<file path="src/rtl/riscv_pkg.sv">
// riscv_pkg: shared widths, bubble encoding and fetch FSM states.
// Imported by the fetch-stage RTL.
package riscv_pkg;

    localparam int XLEN = 32;

    localparam logic [XLEN-1:0] RV_NOP = 32'h0000_0013;

    typedef enum logic [1:0] {
        BOOT = 2'd0,
        RUN  = 2'd1,
        HALT = 2'd2
    } if_state_e;

    function automatic logic [XLEN-1:0] align4(input logic [XLEN-1:0] a);
        return a & ~(XLEN'(3));
    endfunction

endpackage

</file>
<file path="src/rtl/ifid_reg.sv">
// ifid_reg: IF/ID pipeline register with load, flush and hold.
// Flush inserts a bubble but keeps the recorded PC.
module ifid_reg
    import riscv_pkg::*;
#(
    parameter logic [XLEN-1:0] NOP_INSTR = RV_NOP
) (
    input  logic            clk,
    input  logic            rst,
    input  logic            load,
    input  logic            flush,
    input  logic            hold,
    input  logic [XLEN-1:0] pc_d,
    input  logic [XLEN-1:0] instr_d,
    output logic [XLEN-1:0] pc,
    output logic [XLEN-1:0] instr,
    output logic            valid
);

    // Register update: reset, then bubble, then capture unless held.
    always_ff @(posedge clk) begin
        if (!rst) begin
            pc    <= '0;
            instr <= NOP_INSTR;
            valid <= 1'b0;
        end else if (flush) begin
            instr <= NOP_INSTR;
            valid <= 1'b0;
        end else if (load && !hold) begin
            pc    <= pc_d;
            instr <= instr_d;
            valid <= 1'b1;
        end
    end

endmodule

</file>
<file path="src/rtl/if_stage.sv">
// if_stage: PC register, BOOT/RUN/HALT fetch FSM and IF/ID register.
// Define IF_MISALIGN_TRAP_EN to halt with fault_o on misaligned redirects.
module if_stage
    import riscv_pkg::*;
#(
    parameter logic [XLEN-1:0] RESET_PC  = 32'h0000_0000,
    parameter logic [XLEN-1:0] NOP_INSTR = RV_NOP
) (
    input  logic            clk,
    input  logic            rst,
    input  logic            stall_i,
    input  logic            redirect_i,
    input  logic [XLEN-1:0] redirect_pc_i,
    output logic [XLEN-1:0] imem_addr_o,
    input  logic [XLEN-1:0] imem_data_i,
    output logic [XLEN-1:0] ifid_pc_o,
    output logic [XLEN-1:0] ifid_instr_o,
    output logic            ifid_valid_o,
    output logic            fault_o
);

    if_state_e       state_q, state_d;
    logic [XLEN-1:0] pc_q, pc_d;
    logic            load, flush, hold;
    logic            fault_set;

    assign imem_addr_o = pc_q;

    // Next state, next PC and IF/ID controls; redirect beats stall.
    always_comb begin
        state_d   = state_q;
        pc_d      = pc_q;
        load      = 1'b0;
        flush     = 1'b0;
        hold      = 1'b0;
        fault_set = 1'b0;
        unique case (state_q)
            BOOT, RUN: begin
                if (redirect_i) begin
                    flush   = 1'b1;
                    state_d = RUN;
`ifdef IF_MISALIGN_TRAP_EN
                    if (redirect_pc_i[1:0] != 2'b00) begin
                        state_d   = HALT;
                        fault_set = 1'b1;
                    end else begin
                        pc_d = redirect_pc_i;
                    end
`else
                    pc_d = align4(redirect_pc_i);
`endif
                end else if (state_q == BOOT) begin
                    state_d = RUN;
                end else if (stall_i) begin
                    hold = 1'b1;
                end else begin
                    load = 1'b1;
                    pc_d = pc_q + XLEN'(4);
                end
            end
            HALT: begin
                flush = 1'b1;
            end
            default: begin
                state_d = BOOT;
            end
        endcase
    end

    // State and PC registers.
    always_ff @(posedge clk) begin
        if (!rst) begin
            state_q <= BOOT;
            pc_q    <= RESET_PC;
        end else begin
            state_q <= state_d;
            pc_q    <= pc_d;
        end
    end

`ifdef IF_MISALIGN_TRAP_EN
    logic fault_q;

    // Sticky misaligned-fetch fault, cleared only by reset.
    always_ff @(posedge clk) begin
        if (!rst) begin
            fault_q <= 1'b0;
        end else if (fault_set) begin
            fault_q <= 1'b1;
        end
    end

    assign fault_o = fault_q;
`else
    logic unused_fault;
    assign unused_fault = fault_set;
    assign fault_o      = 1'b0;
`endif

    ifid_reg #(
        .NOP_INSTR(NOP_INSTR)
    ) u_ifid (
        .clk    (clk),
        .rst    (rst),
        .load   (load),
        .flush  (flush),
        .hold   (hold),
        .pc_d   (pc_q),
        .instr_d(imem_data_i),
        .pc     (ifid_pc_o),
        .instr  (ifid_instr_o),
        .valid  (ifid_valid_o)
    );

endmodule

</file>
<file path="config.mk">
export PLATFORM = asap7
export DESIGN_NAME = if_stage
export DESIGN_NICKNAME = d
export VERILOG_FILES = /design/src/rtl/riscv_pkg.sv /design/src/rtl/ifid_reg.sv /design/src/rtl/if_stage.sv
export SDC_FILE = /design/constraint.sdc
export NUM_CORES = 1
export LEC_CHECK = 0
export BUFFER_PORTS_ARGS = -buffer_cell BUFx2_ASAP7_75t_R
export CELL_PAD_IN_SITES_DETAIL_PLACEMENT = 0
export CELL_PAD_IN_SITES_GLOBAL_PLACEMENT = 1
export CORE_UTILIZATION = 45
export CORNER = WC
export CTS_BUF_LIST = BUFx4_ASAP7_75t_R
export DETAILED_ROUTE_END_ITERATION = 8
export PLACE_DENSITY = 0.93
export SETUP_SLACK_MARGIN = 5.0
export SYNTH_ARGS = -nofsm -noshare
export SYNTH_HDL_FRONTEND = slang
export SYNTH_HIERARCHICAL = 1
export SYNTH_MINIMUM_KEEP_SIZE = 0
export SYNTH_SLANG_ARGS = --single-unit
</file>
<file path="constraint.sdc">
# times in ps, capacitances in fF
create_clock -name clk -period 805 [get_ports clk]
set_input_delay 80.5 -clock clk [delete_from_list [all_inputs] [get_ports clk]]
set_output_delay 80.5 -clock clk [all_outputs]
set_load 5 [all_outputs]
</file>
==> results of run 1 <==
[state kept, by name, indices dropped and copies added, names as in the netlist]
name and count:
u_ifid/instr 32, u_ifid/pc 32, imem_addr_o 30, state_q 1, u_ifid/valid 1
[logic make-up (layout without fill, tap and decap cells)]
logic type	count (synthesis)	in the layout	synth area share
compound gates	137	137	0.1973
xor+xnor	7	7	0.01462
buf+inv	215	282	0.2043
flops	96	96	0.3645
other cells	1	5	0.0005696
simple gates	179	179	0.2187
[report_power, final]
group	total (mW)	internal, mW	switching [mW]
Clock	0.0593	0.0193	0.0400
Combinational	0.0424	0.0177	0.0239
Sequential	0.119	0.116	0.00356
[tightest hold or removal path, stage by stage]
cell and delay (ps):
BUFx2 23, NAND2x1 15, AOI21x1 15
[worst max-delay path by stage]
stage,to,slack (ps),cells past startpoint,startpoint
after floorplan,imem_addr_o[29]$_SDFFE_PN0P_,358,6,imem_addr_o[13]$_SDFFE_PN0P_
after global routing,u_ifid/pc[3]$_SDFFE_PN0P_,249,5,state_q[0]$_SDFFE_PN0P_
final,u_ifid/pc[25]$_SDFFE_PN0P_,268,5,state_q[0]$_SDFFE_PN0P_
after CTS,u_ifid/pc[25]$_SDFFE_PN0P_,272,5,state_q[0]$_SDFFE_PN0P_
after global placement,u_ifid/pc[28]$_SDFFE_PN0P_,234,7,redirect_i
after detailed placement,u_ifid/pc[28]$_SDFFE_PN0P_,223,7,redirect_i
[final cells by class]
class	count	area share
Multi-Input combinational cell	323	0.4026
Sequential cell	96	0.3408
Timing Repair Buffer	165	0.1470
Inverter	101	0.05467
Tap cell	96	0.03408
Clock buffer	9	0.01118
Clock inverter	7	0.007100
Tie cell	5	0.002662
[through the flow]
stage	std cells	power [mW]	utilization	cell area (um^2)	hold slack, ps
finish	802	0.2210	0.4870	82.14	10.91
global route	802	0.2272	0.4870	82.14	3.751
CTS	802	0.2216	0.4870	82.14	6.816
detailed placement	786	0.1664	0.4781	80.64	102.9
global placement	786	0.1659	0.4781	80.64	101.8
floorplan	639	0.1601	-	76.97	91.62
[cells in the mapped netlist]
| cell type | count | area share |
|---|---|---|
| BUFx6f | 31 | 0.059 |
| AND5x1 | 2 | 0.0030 |
| AND4x1 | 1 | 0.0013 |
| INVx1 | 100 | 0.057 |
| OR3x1 | 52 | 0.059 |
| OA211x2 | 67 | 0.10 |
| AO21x1 | 31 | 0.035 |
| OR3x2 | 1 | 0.0013 |
| OR5x1 | 8 | 0.012 |
| BUFx4f | 3 | 0.0046 |
| NOR3x1 | 2 | 0.0042 |
| INVx5 | 1 | 0.0013 |
| TIELOx1 | 1 | 0.00057 |
| AND2x2 | 19 | 0.022 |
| BUFx3 | 35 | 0.040 |
| OAI21x1 | 8 | 0.012 |
| DFFHQNx1 | 96 | 0.36 |
| AND3x1 | 19 | 0.022 |
| BUFx2 | 45 | 0.043 |
| AO221x1 | 2 | 0.0038 |
| OR2x2 | 9 | 0.010 |
| XNOR2x2 | 7 | 0.015 |
| AOI211x1 | 1 | 0.0023 |
| NOR2x1 | 9 | 0.010 |
| OR4x1 | 46 | 0.061 |
| NAND2x1 | 11 | 0.013 |
| AO32x1 | 6 | 0.0091 |
| AO31x2 | 2 | 0.0061 |
| AOI21x1 | 1 | 0.0015 |
| OA21x2 | 19 | 0.025 |
[per-layer routing]
metal	global-route usage	up-vias	wire, um
M1	-	2240	-
M2	0.2052	3058	663
M3	0.1706	412	784
M4	0.03602	93	201
M5	0.03587	0	85
M6	0	0	0
M7	0	-	0
==> flow_metrics.tcl, run 1 <==
set metrics [dict create \
    most-common-layout-cells "BUFx2 (162), INVx1 (99), DFFHQNx1 (96), OA211x2 (67), OR3x1 (52)" \
    ys_seq_area_frac 0.3645 \
    grt_usage 0.09117 \
    finalHoldViolations 0 \
    path_class "reg -> reg" \
    ctsHoldBuffers 0 \
    path_clk_slew_ps 44 \
    gp_congestion 0.5576 \
    multi_input_area_um2 33.07 \
    num_antenna_cells 0 \
    cts_setup_buffers 0 \
    io-pin-count 166 \
    finalWorstSetupSlack_ps 268.2 \
    r2r_slack_ps 268 \
    cts_resized 0 \
    cp-end-kind "register" \
    final.setup.tns_ps 0 \
    power_leakage_nw 1039 \
    drt.antenna.violating_nets 0 \
    rr_worst_depth 5 \
    critPathRequiredTime_ps 880 \
    maxCapViolCount 0 \
    areaGrowthSynthToFinish_pct 6.968 \
    die_y_um 15.06 \
    core-area_um2 168.7 \
    worst_pin_slew_ps 241.0 \
    peakVddDrop_mv 0.8315 \
    grt_max_degree 65 \
    setup_violations 0 \
    cp_cell_sequence "NOR2x1, AND2x2, AND3x1, BUFx3, OA211x2" \
    start_kind "register" \
    numPortBuffers 160 \
    outcome "complete, no violations" \
    grt_pass1_wl_um 2667 \
    final_common_cell "BUFx2" \
    critical_path.top_delay_family "simple AND/OR/NAND/NOR gates" \
    firstDrtPassIters 4 \
    whs_endpoint "imem_addr_o[10]$_SDFFE_PN0P_" \
    root_buffer "BUFx4" \
    synth_seq_cells 96 \
    cp_max_fo 18 \
    die_w_um 15.06 \
    hold_path.class "in -> reg" \
    clock_skew_ps 6.388 \
    drive_gt1_frac 0.4348 \
    drt_iter0_markers 164 \
    period_share 0.6669 \
    relSlewSlack 0.2470 \
    synth_area_um2 76.79 \
    fin_nets 769 \
    wirelength_um 1734 \
    grt_setup_unrepaired "false" \
    start_util 0.4553 \
    fp-row-count 48 \
    grt_pass1_vias 5434 \
    fin_crit_ps 536.8 \
    netlist-cell-type-count 30 \
    die_area_um2 226.9 \
    worst_path_max_delay_cell "AND3x1" \
    cts.sinks 96 \
    clock_latency_ps 97 \
    cts_buffers 9 \
    tritoncts "done" \
    wl_per_cell_um 2.162 \
    dp_hpwl_um 1230 \
    vias 5803 \
    report.final.slew_viol_count 0 \
    synthCells 635 \
    grt_overflow 0 \
    viasPerCell 7.236 \
    drc 0 \
    crit_arrival_ps 612 \
    worst-path-buf-inv 1 \
    r2r-end "u_ifid/pc[25]$_SDFFE_PN0P_" \
    cts_max_path_buffers 2 \
    power-per-cell-area_mw_per_mm2 2691 \
    max_stage_delay_ps 114 \
    htreeDepth 3 \
    yosysWarnings 33 \
    avgSynthCellArea_um2 0.1209 \
    layout.area.seq_um2 27.99 \
    fillCellCount 874 \
    worstHoldPathCells 3 \
    clock.fmax_mhz 1863 \
    min_from "redirect_pc_i[10]" \
    rr_startpoint "state_q[0]$_SDFFE_PN0P_" \
    place_ws_ps 222.9 \
]
(Power assumes the default switching activity.)
==> run 2, diff against run 1 <==
CORE_UTILIZATION = 42   (was 45)
PLACE_DENSITY = 0.88   (was 0.93)
clock period = 540 ps   (was 805 ps; I/O delays follow)
==> flow_metrics.tcl, run 2 (synthesized netlist as in run 1, its figures left out) <==
set metrics [dict create \
    power_leakage_nw 1056 \
    max_stage_delay_ps 108 \
    peakVddDrop_mv 1.363 \
    firstDrtPassIters 4 \
    most-common-layout-cells "BUFx2 (176), INVx1 (100), DFFHQNx1 (96), OA211x2 (67), OR3x1 (52)" \
    period_share 0.8675 \
    fin_crit_ps 468.4 \
    areaGrowthSynthToFinish_pct 9.284 \
    core-area_um2 177.9 \
    report.final.slew_viol_count 0 \
    cp_max_fo 6 \
    startpoint "imem_addr_o[13]$_SDFFE_PN0P_" \
    clock_latency_ps 100 \
    fillCellCount 941 \
    setup_violations 0 \
    dp_hpwl_um 1289 \
    worstHoldPathCells 4 \
    worst_pin_slew_ps 249.5 \
    final_common_cell "BUFx2" \
    cts.sinks 96 \
    drt_iter0_markers 207 \
    path_class "reg -> reg" \
    power-per-cell-area_mw_per_mm2 4035 \
    root_buffer "BUFx4" \
    cp.depth 5 \
    num_antenna_cells 0 \
    drive_gt1_frac 0.4437 \
    io-pin-count 166 \
    crit_arrival_ps 566 \
    gp_congestion 0.5481 \
    die_area_um2 240.9 \
    r2r-end "imem_addr_o[21]$_SDFFE_PN0P_" \
    cts_max_path_buffers 2 \
    grt_max_degree 68 \
    maxCapViolCount 0 \
    grt_pass1_wl_um 2733 \
    vias 5914 \
    viasPerCell 7.239 \
    final.setup.tns_ps 0 \
    relSlewSlack 0.2204 \
    r2r_slack_ps 72 \
    wirelength_um 1790 \
    die_y_um 15.52 \
    cts_setup_buffers 0 \
    numPortBuffers 160 \
    cp-end-kind "register" \
    hold_path.class "in -> reg" \
    rr_worst_depth 5 \
    postLayoutCellArea_um2 83.92 \
    grt_pass1_vias 5394 \
    drt.antenna.violating_nets 0 \
    critical_path.top_delay_family "simple AND/OR/NAND/NOR gates" \
    fin_nets 782 \
    grt_setup_unrepaired "false" \
    grt_overflow 0 \
    outcome "complete, no violations" \
    cp_cell_sequence "OR4x1, OR5x1, OR3x2, OA21x2, OR3x1" \
    crit_end "imem_addr_o[21]$_SDFFE_PN0P_" \
    wl_per_cell_um 2.191 \
    clock_skew_ps 7.841 \
    cts_resized 0 \
    worst-path-buf-inv 0 \
    critPathRequiredTime_ps 637 \
    path_clk_slew_ps 50 \
    worst_path_max_delay_cell "DFFHQNx1" \
    cts_buffers 9 \
    finalHoldViolations 0 \
    drc 0 \
    clock.fmax_mhz 2135 \
    start_util 0.4317 \
    tritoncts "done" \
    die_w_um 15.52 \
    grt_usage 0.08763 \
    fp-row-count 49 \
    rr_startpoint "imem_addr_o[13]$_SDFFE_PN0P_" \
    start_kind "register" \
    htreeDepth 3 \
    dpl_cell_area_um2 81.04 \
]
==> run 2: cell types whose count changed in the layout (fill, tap and decap cells not counted) <==
cell	before	now
BUFx2	162	176
BUFx3	3	2
CKINVDCx5p33	0	2
CKINVDCx6p67	0	1
INVx1	99	100
INVx2	3	0
INVx3	1	0
INVx4	1	2
INVx5	4	2
INVx6	0	1
==> run 2: worst min path at each step <==
stage / startpoint / to
detailed placement: redirect_pc_i[10] / imem_addr_o[10]$_SDFFE_PN0P_
finish: redirect_pc_i[10] / imem_addr_o[10]$_SDFFE_PN0P_
floorplan: redirect_pc_i[10] / imem_addr_o[10]$_SDFFE_PN0P_
global placement: redirect_pc_i[10] / imem_addr_o[10]$_SDFFE_PN0P_
global route: redirect_pc_i[10] / imem_addr_o[10]$_SDFFE_PN0P_
CTS: redirect_pc_i[5] / imem_addr_o[5]$_SDFFE_PN0P_
==> run 2: timing repair <==
item                       4_1_cts  5_1_grt
hold buffers                     5        3
hold endpoints to repair         5        3
setup endpoints to repair        0        0
==> run 2: worst reg2reg max path, stage by stage, from the launching register on <==
cell,delay (ps)
DFFHQNx1,108
OR4x1,86
OR5x1,101
OR3x2,82
OA21x2,46
OR3x1,43
==> run 2: power breakdown <==
| group | switching (mW) | internal [mW] |
|---|---|---|
| registers | 0.00523 | 0.172 |
| clock network | 0.0655 | 0.0312 |
| logic | 0.0361 | 0.0273 |
| total | 0.107 | 0.231 |
==> run 2: routing by layer <==
| layer | routed length, um | global-route usage |
|---|---|---|
| M3 | 795 | 0.1602 |
| M2 | 716 | 0.2015 |
| M7 | 0 | 0 |
| M5 | 104 | 0.03745 |
| M4 | 173 | 0.03231 |
| M6 | 0 | 0 |
==> run 2: final cells by class <==
cell class / instances / area (um^2) / area share
clock buffers: 9 / 0.9185 / 0.01095
clock inverters: 7 / 1.385 / 0.01650
inverters: 101 / 4.476 / 0.05334
multi-input cells: 323 / 33.07 / 0.3940
flip-flops and latches: 96 / 27.99 / 0.3336
well taps: 98 / 2.858 / 0.03405
tie cells: 5 / 0.2187 / 0.002606
repair buffers: 178 / 13.01 / 0.1550
==> run 2: per-stage QoR <==
| step | util | hold WS (ps) | cells | total power [mW] | setup slack, ps |
|---|---|---|---|---|---|
| floorplan | - | 65.12 | 639 | 0.2380 | 92.97 |
| global placement | 0.4555 | 96.23 | 793 | 0.2475 | 87.82 |
| detailed placement | 0.4555 | 96.33 | 793 | 0.2481 | 84.79 |
| CTS | 0.4705 | 0.6435 | 814 | 0.3395 | 76.89 |
| global route | 0.4718 | 3.115 | 817 | 0.3484 | 66.78 |
| finish | 0.4718 | 8.269 | 817 | 0.3387 | 71.58 |
==> run 3, diff against run 2 <==
==> constraint.sdc (replaced) <==
# times in ps, capacitances in fF
create_clock -name clk -period 540 [get_ports clk]
set_input_delay 27 -clock clk [delete_from_list [all_inputs] [get_ports clk]]
set_output_delay 27 -clock clk [all_outputs]
set_load 5 [all_outputs]
==> flow_metrics.tcl, run 3 (synthesized netlist as in run 1, its figures left out) <==
set metrics [dict create \
    layout.area.seq_um2 27.99 \
    htreeDepth 3 \
    tritoncts "done" \
    start_util 0.4317 \
    critPathRequiredTime_ps 637 \
    postLayoutCellArea_um2 87.49 \
    r2r_slack_ps 78 \
    worst_path_max_delay_cell "DFFHQNx1" \
    firstDrtPassIters 4 \
    path_class "reg -> reg" \
    viasPerCell 7.111 \
    fp-row-count 49 \
    final_util 0.4918 \
    report.final.slew_viol_count 0 \
    cp_max_fo 6 \
    path_clk_slew_ps 47 \
    clock_skew_ps 7.247 \
    grt_pass1_wl_um 2867 \
    drt_iter0_markers 214 \
    max_stage_delay_ps 107 \
    drc 0 \
    power-per-cell-area_mw_per_mm2 3887 \
    hold_path.class "in -> reg" \
    io-pin-count 166 \
    peakVddDrop_mv 1.384 \
    grt_overflow 0 \
    die_area_um2 240.9 \
    setup_violations 0 \
    most-common-layout-cells "BUFx2 (233), INVx1 (100), DFFHQNx1 (96), OA211x2 (67), OR3x1 (52)" \
    fin_crit_ps 462.2 \
    gp_congestion 0.5509 \
    drive_gt1_frac 0.4852 \
    dpl_cell_area_um2 80.93 \
    grt_max_degree 73 \
    dp_hpwl_um 1276 \
    grt_pass1_vias 5756 \
    netSwitchingFraction 0.3092 \
    grt_usage 0.09119 \
    pwr-share-clk 0.271 \
    clock.fmax_mhz 2164 \
    num_antenna_cells 0 \
    clock_latency_ps 99 \
    die_y_um 15.52 \
    cts_resized 0 \
    wirelength_um 1847 \
    worst_pin_slew_ps 234.8 \
    cts_max_path_buffers 2 \
    cts_buffers 9 \
    final_common_cell "BUFx2" \
    cts.sinks 96 \
    cp_cell_sequence "OR4x1, OR5x1, OR3x2, OA21x2, OR3x1" \
    power_frac_comb 0.206 \
    intPower_mw 0.2339 \
    root_buffer "BUFx4" \
    core-area_um2 177.9 \
    finalHoldViolations 0 \
    wl_per_cell_um 2.111 \
    grt_setup_unrepaired "false" \
    areaGrowthSynthToFinish_pct 13.94 \
    p_switching_mw 0.1051 \
    finalWorstSetupSlack_ps 77.82 \
    power_mw 0.3401 \
    cp-end-kind "register" \
    relSlewSlack 0.2662 \
    outcome "complete, no violations" \
    die_w_um 15.52 \
    drt.antenna.violating_nets 0 \
    vias 6222 \
    final.setup.tns_ps 0 \
    period_share 0.8559 \
    crit_arrival_ps 559 \
    power_leakage_nw 1110 \
    place_ws_ps 87.51 \
    fillCellCount 920 \
    start_kind "register" \
    p_seq_frac 0.523 \
    maxCapViolCount 0 \
    numPortBuffers 160 \
    fin_nets 840 \
    multi_input_area_um2 33.07 \
]
[run 3: final timing paths]
kind                                      from                      endpoint  cells past startpoint
setup / recovery  imem_addr_o[14]$_SDFFE_PN0P_  imem_addr_o[21]$_SDFFE_PN0P_                      5
setup reg to reg  imem_addr_o[14]$_SDFFE_PN0P_  imem_addr_o[21]$_SDFFE_PN0P_                      5
hold reg to reg      u_ifid/valid$_SDFFE_PP0P_     u_ifid/valid$_SDFFE_PP0P_                      2
hold / removal               redirect_pc_i[30]  imem_addr_o[30]$_SDFFE_PN0P_                      3
[run 3: through the flow]
step | instances | hold WS (ps)
final | 875 | 6.476
after global placement | 791 | 68.22
after global routing | 875 | 0.1189
after detailed placement | 791 | 69.04
after floorplan | 639 | 38.12
after CTS | 870 | 0.2171
[run 3: power by group through the flow]
stage	clock network [mW]	logic (mW)	registers (mW)
after floorplan	0	0.0541	0.184
after CTS	0.0933	0.0696	0.178
final	0.0923	0.0701	0.178
after global routing	0.0983	0.0731	0.178
after global placement	0	0.0627	0.185
after detailed placement	0	0.0632	0.185
[run 3: critical path: cells and delay by family, from the launching register on]
family	cells	cell delay, ps
simple gates	4	307
flops	1	107
compound gates	1	45
[run 3: area by class of cell]
| cell class | instances | share of cell area |
|---|---|---|
| tie | 5 | 0.002500 |
| clock inverter | 7 | 0.007832 |
| tap | 98 | 0.03266 |
| timing repair buffer | 236 | 0.1975 |
| clock buffer | 9 | 0.01050 |
| inverter | 101 | 0.05116 |
| sequential | 96 | 0.3199 |
| multi-input combinational | 323 | 0.3779 |
[run 3: routing by layer]
| layer | global-route usage | routed length [um] | part of all wire | vias up |
|---|---|---|---|---|
| M1 | - | - | - | 2382 |
| M5 | 0.03559 | 97 | 0.053 | 0 |
| M6 | 0 | 0 | 0 | 0 |
| M4 | 0.03149 | 188 | 0.10 | 108 |
| M2 | 0.2044 | 712 | 0.39 | 3268 |
| M3 | 0.1752 | 849 | 0.46 | 464 |
| M7 | 0 | 0 | 0 | - |
[run 3: what timing repair did]
item / in CTS / in global routing
setup buffers: 0 / 0
endpoints found under the hold margin: 58 / 5
hold buffers: 63 / 5
